**config.mk**
```make
export PLATFORM = asap7
export DESIGN_NAME = execute_stage
export DESIGN_NICKNAME = d
export VERILOG_FILES = /design/src/rtl/execute_pkg.sv /design/src/rtl/muldiv_unit.sv /design/src/rtl/execute_stage.sv
export SDC_FILE = /design/constraint.sdc
export NUM_CORES = 2
export LEC_CHECK = 0
export BUFFER_PORTS_ARGS = -buffer_cell BUFx2_ASAP7_75t_R
export CORE_ASPECT_RATIO = 2
export CORE_UTILIZATION = 55
export CORNER = WC
export DETAILED_ROUTE_END_ITERATION = 16
export PLACE_DENSITY = 0.75
export SETUP_SLACK_MARGIN = 2.0
export SLEW_MARGIN = 20
export SYNTH_ARGS = -nofsm -noshare
export SYNTH_HDL_FRONTEND = slang
export SYNTH_HIERARCHICAL = 1
export SYNTH_MINIMUM_KEEP_SIZE = 0
export SYNTH_SLANG_ARGS = --single-unit
export TNS_END_PERCENT = 5
```
**constraint.sdc**
```tcl
# times in ps, capacitances in fF
create_clock -name clk -period 3280 [get_ports clk]
set_input_delay 0 -clock clk [delete_from_list [all_inputs] [get_ports clk]]
set_output_delay 0 -clock clk [all_outputs]
set_load 3 [all_outputs]
```
**src/rtl/execute_pkg.sv**
```systemverilog
// Shared types and constants for the EX stage: funct codes, ALU controls and
// the multiply/divide FSM encodings.
package execute_pkg;

    localparam logic [5:0] FUNCT_ADD   = 6'b100000;
    localparam logic [5:0] FUNCT_SUB   = 6'b100010;
    localparam logic [5:0] FUNCT_AND   = 6'b100100;
    localparam logic [5:0] FUNCT_OR    = 6'b100101;
    localparam logic [5:0] FUNCT_XOR   = 6'b100110;
    localparam logic [5:0] FUNCT_NOR   = 6'b100111;
    localparam logic [5:0] FUNCT_SLT   = 6'b101010;
    localparam logic [5:0] FUNCT_SLTU  = 6'b101011;
    localparam logic [5:0] FUNCT_SLL   = 6'b000000;
    localparam logic [5:0] FUNCT_SRL   = 6'b000010;
    localparam logic [5:0] FUNCT_SRA   = 6'b000011;
    localparam logic [5:0] FUNCT_MFHI  = 6'b010000;
    localparam logic [5:0] FUNCT_MFLO  = 6'b010010;
    localparam logic [5:0] FUNCT_MULT  = 6'b011000;
    localparam logic [5:0] FUNCT_MULTU = 6'b011001;
    localparam logic [5:0] FUNCT_DIV   = 6'b011010;
    localparam logic [5:0] FUNCT_DIVU  = 6'b011011;

    typedef enum logic [3:0] {
        ALU_ADD, ALU_SUB, ALU_AND, ALU_OR, ALU_XOR, ALU_NOR, ALU_SLT,
        ALU_SLTU, ALU_SLL, ALU_SRL, ALU_SRA, ALU_MFHI, ALU_MFLO, ALU_MD
    } alu_ctrl_e;

    typedef enum logic [1:0] {
        MD_IDLE, MD_BUSY, MD_DONE
    } md_state_e;

    // Encoded so the low two funct bits of MULT..DIVU map straight across.
    typedef enum logic [1:0] {
        OP_MULT  = 2'b00,
        OP_MULTU = 2'b01,
        OP_DIV   = 2'b10,
        OP_DIVU  = 2'b11
    } md_op_e;

    function automatic md_op_e funct_to_md_op(input logic [5:0] funct);
        return md_op_e'(funct[1:0]);
    endfunction

endpackage

```
**src/rtl/muldiv_unit.sv**
```systemverilog
// Iterative multiply (radix-2 shift-add) and restoring divide on operand
// magnitudes, XLEN busy cycles per operation, owning the HI/LO registers.
module muldiv_unit
    import execute_pkg::*;
#(
    parameter int XLEN = 32
) (
    input  logic            clk,
    input  logic            reset,
    input  logic            start,
    input  logic            abort,
    input  md_op_e          op,
    input  logic [XLEN-1:0] a,
    input  logic [XLEN-1:0] b,
    output logic            busy,
    output logic            done,
    output logic [XLEN-1:0] hi,
    output logic [XLEN-1:0] lo
);

    localparam int CNT_W = $clog2(XLEN);

    md_state_e       state, state_nxt;
    logic [CNT_W-1:0] cnt;
    logic            is_mul_q;
    logic            neg_q, neg_r, div_zero;
    logic [XLEN-1:0] opb_q, acc_hi, acc_lo;

    logic            in_signed;
    logic [XLEN-1:0] mag_a, mag_b;
    logic [XLEN:0]   mul_sum, div_shift;
    logic            div_ge;
    logic [XLEN-1:0] div_sub, hi_step, lo_step;
    logic [2*XLEN-1:0] prod;
    logic [XLEN-1:0] res_hi, res_lo;

    assign busy = (state == MD_BUSY);
    assign done = (state == MD_DONE);

    assign in_signed = (op == OP_MULT) || (op == OP_DIV);
    assign mag_a     = (in_signed && a[XLEN-1]) ? -a : a;
    assign mag_b     = (in_signed && b[XLEN-1]) ? -b : b;

    always_comb begin
        state_nxt = state;
        case (state)
            MD_IDLE: if (start && !abort) state_nxt = MD_BUSY;
            MD_BUSY: begin
                if (abort)              state_nxt = MD_IDLE;
                else if (cnt == '0)     state_nxt = MD_DONE;
            end
            MD_DONE: state_nxt = MD_IDLE;
            default: state_nxt = MD_IDLE;
        endcase
    end

    // One iteration of either algorithm; the final step feeds HI/LO directly.
    always_comb begin
        mul_sum   = {1'b0, acc_hi} + (acc_lo[0] ? {1'b0, opb_q} : '0);
        div_shift = {acc_hi, acc_lo[XLEN-1]};
        div_ge    = (div_shift >= {1'b0, opb_q});
        div_sub   = div_shift[XLEN-1:0] - opb_q;
        if (is_mul_q) begin
            hi_step = mul_sum[XLEN:1];
            lo_step = {mul_sum[0], acc_lo[XLEN-1:1]};
        end else if (div_ge) begin
            hi_step = div_sub;
            lo_step = {acc_lo[XLEN-2:0], 1'b1};
        end else begin
            hi_step = div_shift[XLEN-1:0];
            lo_step = {acc_lo[XLEN-2:0], 1'b0};
        end
        prod = {hi_step, lo_step};
        if (is_mul_q) begin
            prod   = neg_q ? -prod : prod;
            res_hi = prod[2*XLEN-1:XLEN];
            res_lo = prod[XLEN-1:0];
        end else begin
            res_hi = neg_r ? -hi_step : hi_step;
            res_lo = div_zero ? '1 : (neg_q ? -lo_step : lo_step);
        end
    end

    always_ff @(posedge clk) begin
        if (reset) begin
            state    <= MD_IDLE;
            cnt      <= '0;
            is_mul_q <= 1'b0;
            neg_q    <= 1'b0;
            neg_r    <= 1'b0;
            div_zero <= 1'b0;
            opb_q    <= '0;
            acc_hi   <= '0;
            acc_lo   <= '0;
            hi       <= '0;
            lo       <= '0;
        end else begin
            state <= state_nxt;
            case (state)
                MD_IDLE: begin
                    if (start && !abort) begin
                        is_mul_q <= (op == OP_MULT) || (op == OP_MULTU);
                        neg_q    <= in_signed && (a[XLEN-1] ^ b[XLEN-1]);
                        neg_r    <= in_signed && a[XLEN-1];
                        div_zero <= (b == '0);
                        opb_q    <= mag_b;
                        acc_hi   <= '0;
                        acc_lo   <= mag_a;
                        cnt      <= CNT_W'(XLEN - 1);
                    end
                end
                MD_BUSY: begin
                    if (!abort) begin
                        acc_hi <= hi_step;
                        acc_lo <= lo_step;
                        cnt    <= cnt - 1'b1;
                        if (cnt == '0) begin
                            hi <= res_hi;
                            lo <= res_lo;
                        end
                    end
                end
                default: ;
            endcase
        end
    end

endmodule

```
**src/rtl/execute_stage.sv**
```systemverilog
// Pipelined MIPS EX stage: ALU with funct decode, branch resolution,
// registered EX/MEM outputs and the mul/div stall interlock.
module execute_stage
    import execute_pkg::*;
#(
    parameter int XLEN    = 32,
    parameter int RADDR_W = 5
) (
    input  logic               clk,
    input  logic               reset,
    input  logic               flush,
    input  logic               in_valid,
    input  logic [1:0]         ctrl_aluOp,
    input  logic               ctrl_aluSrc,
    input  logic               ctrl_regDest,
    input  logic               ctrl_regWrite,
    input  logic               ctrl_branch,
    input  logic               ctrl_branchNe,
    input  logic [XLEN-1:0]    read_data_1,
    input  logic [XLEN-1:0]    read_data_2,
    input  logic [XLEN-1:0]    ext_imm,
    input  logic [XLEN-1:0]    next_pc,
    input  logic [RADDR_W-1:0] instr_20_16,
    input  logic [RADDR_W-1:0] instr_15_11,
    output logic               stall,
    output logic               ex_valid,
    output logic [XLEN-1:0]    alu_result,
    output logic [RADDR_W-1:0] write_register,
    output logic               reg_write,
    output logic [XLEN-1:0]    branch_target,
    output logic               branch_taken,
    output logic [XLEN-1:0]    hi,
    output logic [XLEN-1:0]    lo
);

    logic [5:0]      funct;
    logic [4:0]      shamt;
    logic [XLEN-1:0] op_a, op_b, result;
    alu_ctrl_e       alu_ctrl;
    logic            funct_ok, is_md, is_mf, md_start, md_busy, md_done;
    logic            wr_en, taken;
    logic [XLEN-1:0] target;

    assign funct = ext_imm[5:0];
    assign shamt = ext_imm[10:6];
    assign op_a  = read_data_1;
    assign op_b  = ctrl_aluSrc ? ext_imm : read_data_2;

    always_comb begin
        alu_ctrl = ALU_ADD;
        funct_ok = 1'b1;
        case (ctrl_aluOp)
            2'b00: alu_ctrl = ALU_ADD;
            2'b01: alu_ctrl = ALU_SUB;
            2'b11: alu_ctrl = ALU_OR;
            default: begin
                case (funct)
                    FUNCT_ADD:   alu_ctrl = ALU_ADD;
                    FUNCT_SUB:   alu_ctrl = ALU_SUB;
                    FUNCT_AND:   alu_ctrl = ALU_AND;
                    FUNCT_OR:    alu_ctrl = ALU_OR;
                    FUNCT_XOR:   alu_ctrl = ALU_XOR;
                    FUNCT_NOR:   alu_ctrl = ALU_NOR;
                    FUNCT_SLT:   alu_ctrl = ALU_SLT;
                    FUNCT_SLTU:  alu_ctrl = ALU_SLTU;
                    FUNCT_SLL:   alu_ctrl = ALU_SLL;
                    FUNCT_SRL:   alu_ctrl = ALU_SRL;
                    FUNCT_SRA:   alu_ctrl = ALU_SRA;
                    FUNCT_MFHI:  alu_ctrl = ALU_MFHI;
                    FUNCT_MFLO:  alu_ctrl = ALU_MFLO;
                    FUNCT_MULT, FUNCT_MULTU,
                    FUNCT_DIV, FUNCT_DIVU: alu_ctrl = ALU_MD;
                    default:     funct_ok = 1'b0;
                endcase
            end
        endcase
    end

    assign is_md = (ctrl_aluOp == 2'b10) && funct_ok && (alu_ctrl == ALU_MD);
    assign is_mf = (ctrl_aluOp == 2'b10) && funct_ok &&
                   ((alu_ctrl == ALU_MFHI) || (alu_ctrl == ALU_MFLO));

    // A mul/div holds until its DONE cycle; HI/LO readers wait for IDLE.
    assign stall    = !reset && in_valid &&
                      ((is_md && !md_done) || (is_mf && (md_busy || md_done)));
    assign md_start = in_valid && is_md && !flush && !md_busy && !md_done;

    always_comb begin
        result = '0;
        if (funct_ok) begin
            case (alu_ctrl)
                ALU_ADD:  result = op_a + op_b;
                ALU_SUB:  result = op_a - op_b;
                ALU_AND:  result = op_a & op_b;
                ALU_OR:   result = op_a | op_b;
                ALU_XOR:  result = op_a ^ op_b;
                ALU_NOR:  result = ~(op_a | op_b);
                ALU_SLT:  result = {{(XLEN-1){1'b0}}, $signed(op_a) < $signed(op_b)};
                ALU_SLTU: result = {{(XLEN-1){1'b0}}, op_a < op_b};
                ALU_SLL:  result = op_b << shamt;
                ALU_SRL:  result = op_b >> shamt;
                ALU_SRA:  result = $signed(op_b) >>> shamt;
                ALU_MFHI: result = hi;
                ALU_MFLO: result = lo;
                default:  result = '0;
            endcase
        end
    end

    assign wr_en  = ctrl_regWrite && !((ctrl_aluOp == 2'b10) && (!funct_ok || is_md));
    assign taken  = ctrl_branch && ((op_a == op_b) ^ ctrl_branchNe);
    assign target = next_pc + (ext_imm << 2);

    muldiv_unit #(.XLEN(XLEN)) u_muldiv (
        .clk   (clk),
        .reset (reset),
        .start (md_start),
        .abort (flush),
        .op    (funct_to_md_op(funct)),
        .a     (op_a),
        .b     (op_b),
        .busy  (md_busy),
        .done  (md_done),
        .hi    (hi),
        .lo    (lo)
    );

    always_ff @(posedge clk) begin
        if (reset) begin
            ex_valid       <= 1'b0;
            alu_result     <= '0;
            write_register <= '0;
            reg_write      <= 1'b0;
            branch_target  <= '0;
            branch_taken   <= 1'b0;
        end else if (flush || !in_valid || stall) begin
            ex_valid <= 1'b0;
        end else begin
            ex_valid       <= 1'b1;
            alu_result     <= result;
            write_register <= ctrl_regDest ? instr_15_11 : instr_20_16;
            reg_write      <= wr_en;
            branch_target  <= target;
            branch_taken   <= taken;
        end
    end

endmodule
```
-- Yosys cells after proc, flatten, opt, wreduce, memory -nomap -nowiden
Cells that the tools add are included.
- add/subtract/negate cells: 11
- magnitude comparators: 3
- equality and inequality tests: 40
- shift-type cells: 3
- multiplexer cells: 35
- bitwise logic cells: 7
- reduce and logical (&&, ||, !) cells: 48
- operator list (cell ; number):
    32-bit 2-to-1 mux ; 17
    32-bit case mux with 13 select lines ; 1
    32-bit negation ; 4
    32-bit case mux with 2 select lines ; 2
    32-bit adder ; 2
    32-bit less-than comparator ; 2
    64-bit 2-to-1 mux ; 1
    64-bit negation ; 1
    32-bit subtractor ; 2
    4-bit case mux with 13 select lines ; 1
    6-bit equality test, second input constant ; 8
    6-bit by 5-bit equality test with 1-bit output, second input constant ; 6
    32-bit by 33-bit adder with 33-bit output ; 1
    33-bit by 32-bit greater-or-equal comparator with 1-bit output ; 1
    32-bit AND ; 1
    32-bit equality test ; 1
    32-bit logical NOT ; 1
    32-bit NOT ; 1
    32-bit OR ; 1
    32-bit by 5-bit left shift with 32-bit output ; 1
    32-bit by 5-bit right shift with 32-bit output ; 1
    32-bit by 5-bit >>> shifter with 32-bit output ; 1
    32-bit bitwise XOR ; 1
    4-bit equality test, second input constant ; 6
    31 further kinds ; 83
- flip-flop bits (word level): 243
- input bits: 149
- output and inout bits: 137
- word-level logic and storage cells: 164

-- Logic depth before layout (Yosys ltp)
- depth in word-level cells: 13
- mapped depth: 23
- depth with buffers taken out: 20

-- By module
Netlist, hierarchy kept.
- by module, submodules not included (module ; times used ; cells each ; area an instance (um^2)):
    muldiv_unit ; 1 ; 2414 ; 282.225
    execute_stage ; 1 ; 2197 ; 232.522

-- Worst setup path before layout
Ideal clock, no wire load.
- path type: register to register
- from: register u_muldiv.acc_lo[0]
- to: register u_muldiv.hi[22]
- arrival time: 1043.1 ps
- slack: 2209.4 ps
- stages on the path, launching flop included: 21
- clock period less this slack: 1070.6 ps
- cell sequence: DFFHQNx1 > BUFx2 > BUFx2 > BUFx2 > OR3x1 > FAx1 > INVx1 > AO21x1 > AO221x1 > AO21x1 > AO32x1 > OA21x2 > XNOR2x2 > AOI221x1 > AND5x1 > AND5x1 > AND3x1 > OR4x1 > OA21x2 > OA211x2 > BUFx2
- longest elaborated chain between the ends: 6
- elaborated cells between the ends (all ways): 9
- those cells by class: 3 x add/sub; 6 x mux
- RTL lines (item ; line ; text):
    start: declaration ; muldiv_unit.sv:27 ; logic [XLEN-1:0] opb_q, acc_hi, acc_lo;
    start signal: assignment ; muldiv_unit.sv:108 ; acc_lo <= mag_a;
    start signal: assignment ; muldiv_unit.sv:115 ; acc_lo <= lo_step;
    32-bit 2-to-1 mux ; muldiv_unit.sv:59 ; mul_sum = {1'b0, acc_hi} + (acc_lo[0] ? {1'b0, opb_q} : '0);
    32-bit by 33-bit adder with 33-bit output ; muldiv_unit.sv:59 ;
    32-bit 2-to-1 mux ; muldiv_unit.sv:63 ; if (is_mul_q) begin
    64-bit negation or 32-bit negation (tied branches) ; muldiv_unit.sv:75, muldiv_unit.sv:79 ;
    64-bit 2-to-1 mux or 32-bit 2-to-1 mux (tied branches) ; muldiv_unit.sv:75, muldiv_unit.sv:79 ;
    32-bit 2-to-1 mux * ; muldiv_unit.sv:74 ; if (is_mul_q) begin
    end signal: assignment ; muldiv_unit.sv:118 ; hi <= res_hi;
    end: declaration ; muldiv_unit.sv:17 ; output logic [XLEN-1:0] hi,
Mark *: on every way between the ends. The rest lies on a longest branch, timed or not.
A chain may end at the register's enable or synchronous reset.

-- Final worst setup path
- from: register u_muldiv.opb_q[18]
- to: register u_muldiv.hi[30]
- longest elaborated chain between the ends: 6
- elaborated cells between the ends (all ways): 13
- those cells by class: 4 x add/sub; 1 x order compare; 8 x mux
- RTL lines (item ; line ; text):
    start: declaration ; muldiv_unit.sv:27 ;
    start signal: assignment ; muldiv_unit.sv:106 ; opb_q <= mag_b;
    32-bit 2-to-1 mux, or another cell as far along ; muldiv_unit.sv:59 ;
    32-bit by 33-bit adder with 33-bit output, or another cell as far along ; muldiv_unit.sv:59 ;
    32-bit 2-to-1 mux ; muldiv_unit.sv:63 ;
    64-bit negation or 32-bit negation (tied branches) ; muldiv_unit.sv:75, muldiv_unit.sv:79 ;
    64-bit 2-to-1 mux or 32-bit 2-to-1 mux (tied branches) ; muldiv_unit.sv:75, muldiv_unit.sv:79 ;
    32-bit 2-to-1 mux * ; muldiv_unit.sv:74 ;
Marked as above.

==> flow_summary.json <==
{
  "clock_path_buffers": 3,
  "numCtsBuffers": 14,
  "ys_ff_latch": 243,
  "drv_cap": 0,
  "cp-end-kind": "flip-flop",
  "outcome": "finished clean",
  "die_area_um2": 1070,
  "fin_crit_sh_pct": 34.3,
  "place.port_buffers": 285,
  "rsz0062_at_grt": "false",
  "path_class": "flip-flop to flip-flop",
  "drive_gt1_share_pct": 45.6,
  "startpoint_type": "flip-flop",
  "dpl_worst_slack_ps": 2122,
  "synth.cell_area_um2": 515,
  "syn-num-nets": 4765,
  "dpl.hpwl_mm": 14.7,
  "io_pins": 286,
  "gp_congestion": 0.712,
  "async_flop_share_pct": 0,
  "grt_pass1_vias": 40900,
  "hold_viol_final": 0,
  "initialDrtViolationCount": 1213,
  "postLayoutCoreUtil_pct": 57.0,
  "crit_arrival_ps": 1209,
  "ff2ff_path_depth": 13,
  "synth_top_area_share_pct": 13.8,
  "place_area_um2": 515,
  "fin_ws_ps": 2154,
  "yosys_warnings": 33,
  "fin_nets": 4735,
  "power_density_nw_per_um2": 451,
  "hold_class": "input pin to flip-flop",
  "synth_cells": 4611,
  "n_antenna_cell": 0,
  "tns_ps": 0,
  "fin_skew_ps": 10.5,
  "grt_overflow": 0,
  "track_usage_pct": 19.1,
  "grt_pass1_wl_mm": 24.7,
  "finalSetupViolCount": 0,
  "final_antenna_net_count": 0,
  "peakVddDrop_uv": 353,
  "drc": 0,
  "worst-path-max-fanout": 15,
  "wl_mm": 17.9,
  "viasPerCell": 9.36,
  "worst_slew_pin_slew_ps": 312,
  "whs_path_depth": 4,
  "max_freq_mhz": 888,
  "place_inst": 4819,
  "power.total_mw": 0.238,
  "cp.required_ps": 3363,
  "seq_area_frac_synth_pct": 13.8,
  "slew_violations": 0,
  "cts-resized-gates": 0,
  "finalCriticalPeriod_ps": 1126,
  "leakage_nw": 7350,
  "rows": 159,
  "final_cell_count_no_fill": 4907,
  "hold_slack_ps": 7.98,
  "synth_top_area_cell": "DFFHQNx1",
  "drt-pass1-iter-count": 5,
  "synthFlopType": "DFFHQNx1",
  "max_slew_margin_pct": 2.44,
  "cts_tree": "built",
  "clock_latency_ps": 107,
  "route.vias.total": 45900,
  "cts.root.buffer_cell": "BUFx16f",
  "initial_core_util_pct": 55.5,
  "avgSynthCellArea_um2": 0.112,
  "ys_types": 51,
  "grt_start_max_net_pins": 82,
  "wl_per_cell_um": 3.66,
  "clkSinkCount": 243,
  "final_area_um2": 528,
  "core-area_um2": 927,
  "syn_to_final_growth_pct": 2.59,
  "regToRegSetupSlack_ps": 2154,
  "synth.area.top_cells": "DFFHQNx1 14%, XNOR2x2 8.0%, AND2x2 6.8%",
  "path_clk_slew_ps": 26,
  "chipWidth_um": 23.6,
  "h-tree-depth": 1,
  "die_h_um": 45.3
}
==> Yosys cell counts, types with 6 or more instances <==
cell,n
BUFx2,405
BUFx6f,8
NOR2x1,120
INVx1,381
XNOR2x2,257
AOI211x1,64
OAI21x1,65
AND4x1,81
XOR2x2,66
AO32x1,48
OAI22x1,57
AOI221x1,21
AND2x2,399
AO222x2,7
OR3x1,237
AO33x2,8
AND3x1,182
INVx3,8
OR2x2,173
AO22x1,36
OA31x2,16
OA22x2,21
OA222x2,6
AO21x1,374
AO221x1,96
NAND3x1,12
INVx2,13
AO31x2,19
AOI21x1,96
NOR3x1,21
AND5x1,23
MAJx2,127
OA211x2,298
AO211x2,14
DFFHQNx1,243
OA21x2,207
BUFx3,28
AOI22x1,11
NAND2x1,221
OR4x1,84
OR5x1,27
==> layer usage <==
layer	GRT usage [%]	share of wire [%]	vias up	wire length [um]
M1	-	-	16400	-
M2	29.2	24	24600	4250
M3	44.1	53	3899	9540
M4	3.56	9.7	916	1740
M5	14.3	12	49	2170
M6	0.0927	0.078	42	14
M7	2.05	1.3	-	226
==> placed cells by master (no fill, tap or decap), drive strengths merged, types with 5 or more instances in the layout <==
master,instances
NAND2,226
XNOR2,259
MAJ,127
AOI221,21
AO31,19
NOR2,120
BUF,420
AND4,81
OR5,27
FA,5
AO211,14
AND5,23
AOI211,64
OR3,237
OA211,298
AO33,8
AND2,399
AO32,48
OA31,16
OA22,21
DFFHQN,243
OA222,6
AO22,37
OR4,84
NAND3,12
AO21,376
NOR3,21
XOR2,66
AO221,96
AND3,182
AOI22,11
OR2,173
AO222,7
AOI21,96
OAI21,65
INV,410
OA21,207
OAI22,57
==> timing repair <==
action | in CTS | in global routing
endpoints found under the setup margin | 0 | 0
hold endpoints to repair | 56 | 0
hold buffers | 61 | 0
setup buffers | 0 | 0
==> logic make-up after synthesis <==
kind of cell / Yosys count / share of synthesized area [%]
and+or+nand+nor: 1585 / 28.2
AOI/OAI and AO/OA: 1473 / 34.2
adders and majority gates: 132 / 3.44
buffers and inverters: 853 / 10.2
DFF: 243 / 13.8
xor gates and xnor gates: 325 / 10.1
==> final timing paths <==
kind | to | startpoint
setup / recovery | u_muldiv/hi[30]$_SDFFE_PP0P_ | u_muldiv/opb_q[18]$_SDFFE_PP0P_
hold / removal | branch_target[28]$_SDFFE_PP0N_ | next_pc[28]
setup reg to reg | u_muldiv/hi[30]$_SDFFE_PP0P_ | u_muldiv/opb_q[18]$_SDFFE_PP0P_
hold reg to reg | u_muldiv/hi[19]$_SDFFE_PP0P_ | u_muldiv/hi[19]$_SDFFE_PP0P_
==> sequential cells by signal (all words and copies together), names as in the netlist, 2 cells and up <==
name and cells:
alu_result 32, u_muldiv/state 2, write_register 5, u_muldiv/lo 32, u_muldiv/acc_hi 32, u_muldiv/hi 32
u_muldiv/opb_q 32, branch_target 32, u_muldiv/acc_lo 32, u_muldiv/cnt 5
==> layout make-up <==
cell class / instances / area [um2]
clock buffers: 19 / 7.04
clock inverters: 5 / 0.729
fillers: 5084 / 399
inverters: 406 / 18.5
multi-input cells: 3515 / 391
flip-flops and latches: 243 / 70.9
well taps: 318 / 9.27
repair buffers: 401 / 30.4
==> worst max-delay path, cell delays in order (launching register included) <==
cell	delay [ps]
DFFHQNx1	164
XNOR2x2	97
AND4x1	79
AND3x1	52
AND4x1	57
NOR2x1	70
NAND2x1	139
OA211x2	100
AND5x1	98
AND5x1	82
AND4x1	57
OR3x1	29
AND3x1	36
OA21x2	32
==> report_power, final <==
part	internal, mW	switching, mW
registers	0.0712	0.000751
clock network	0.0388	0.0279
logic	0.0432	0.0489
total	0.153	0.0776
No activity file was read; power rests on OpenSTA's default activity.
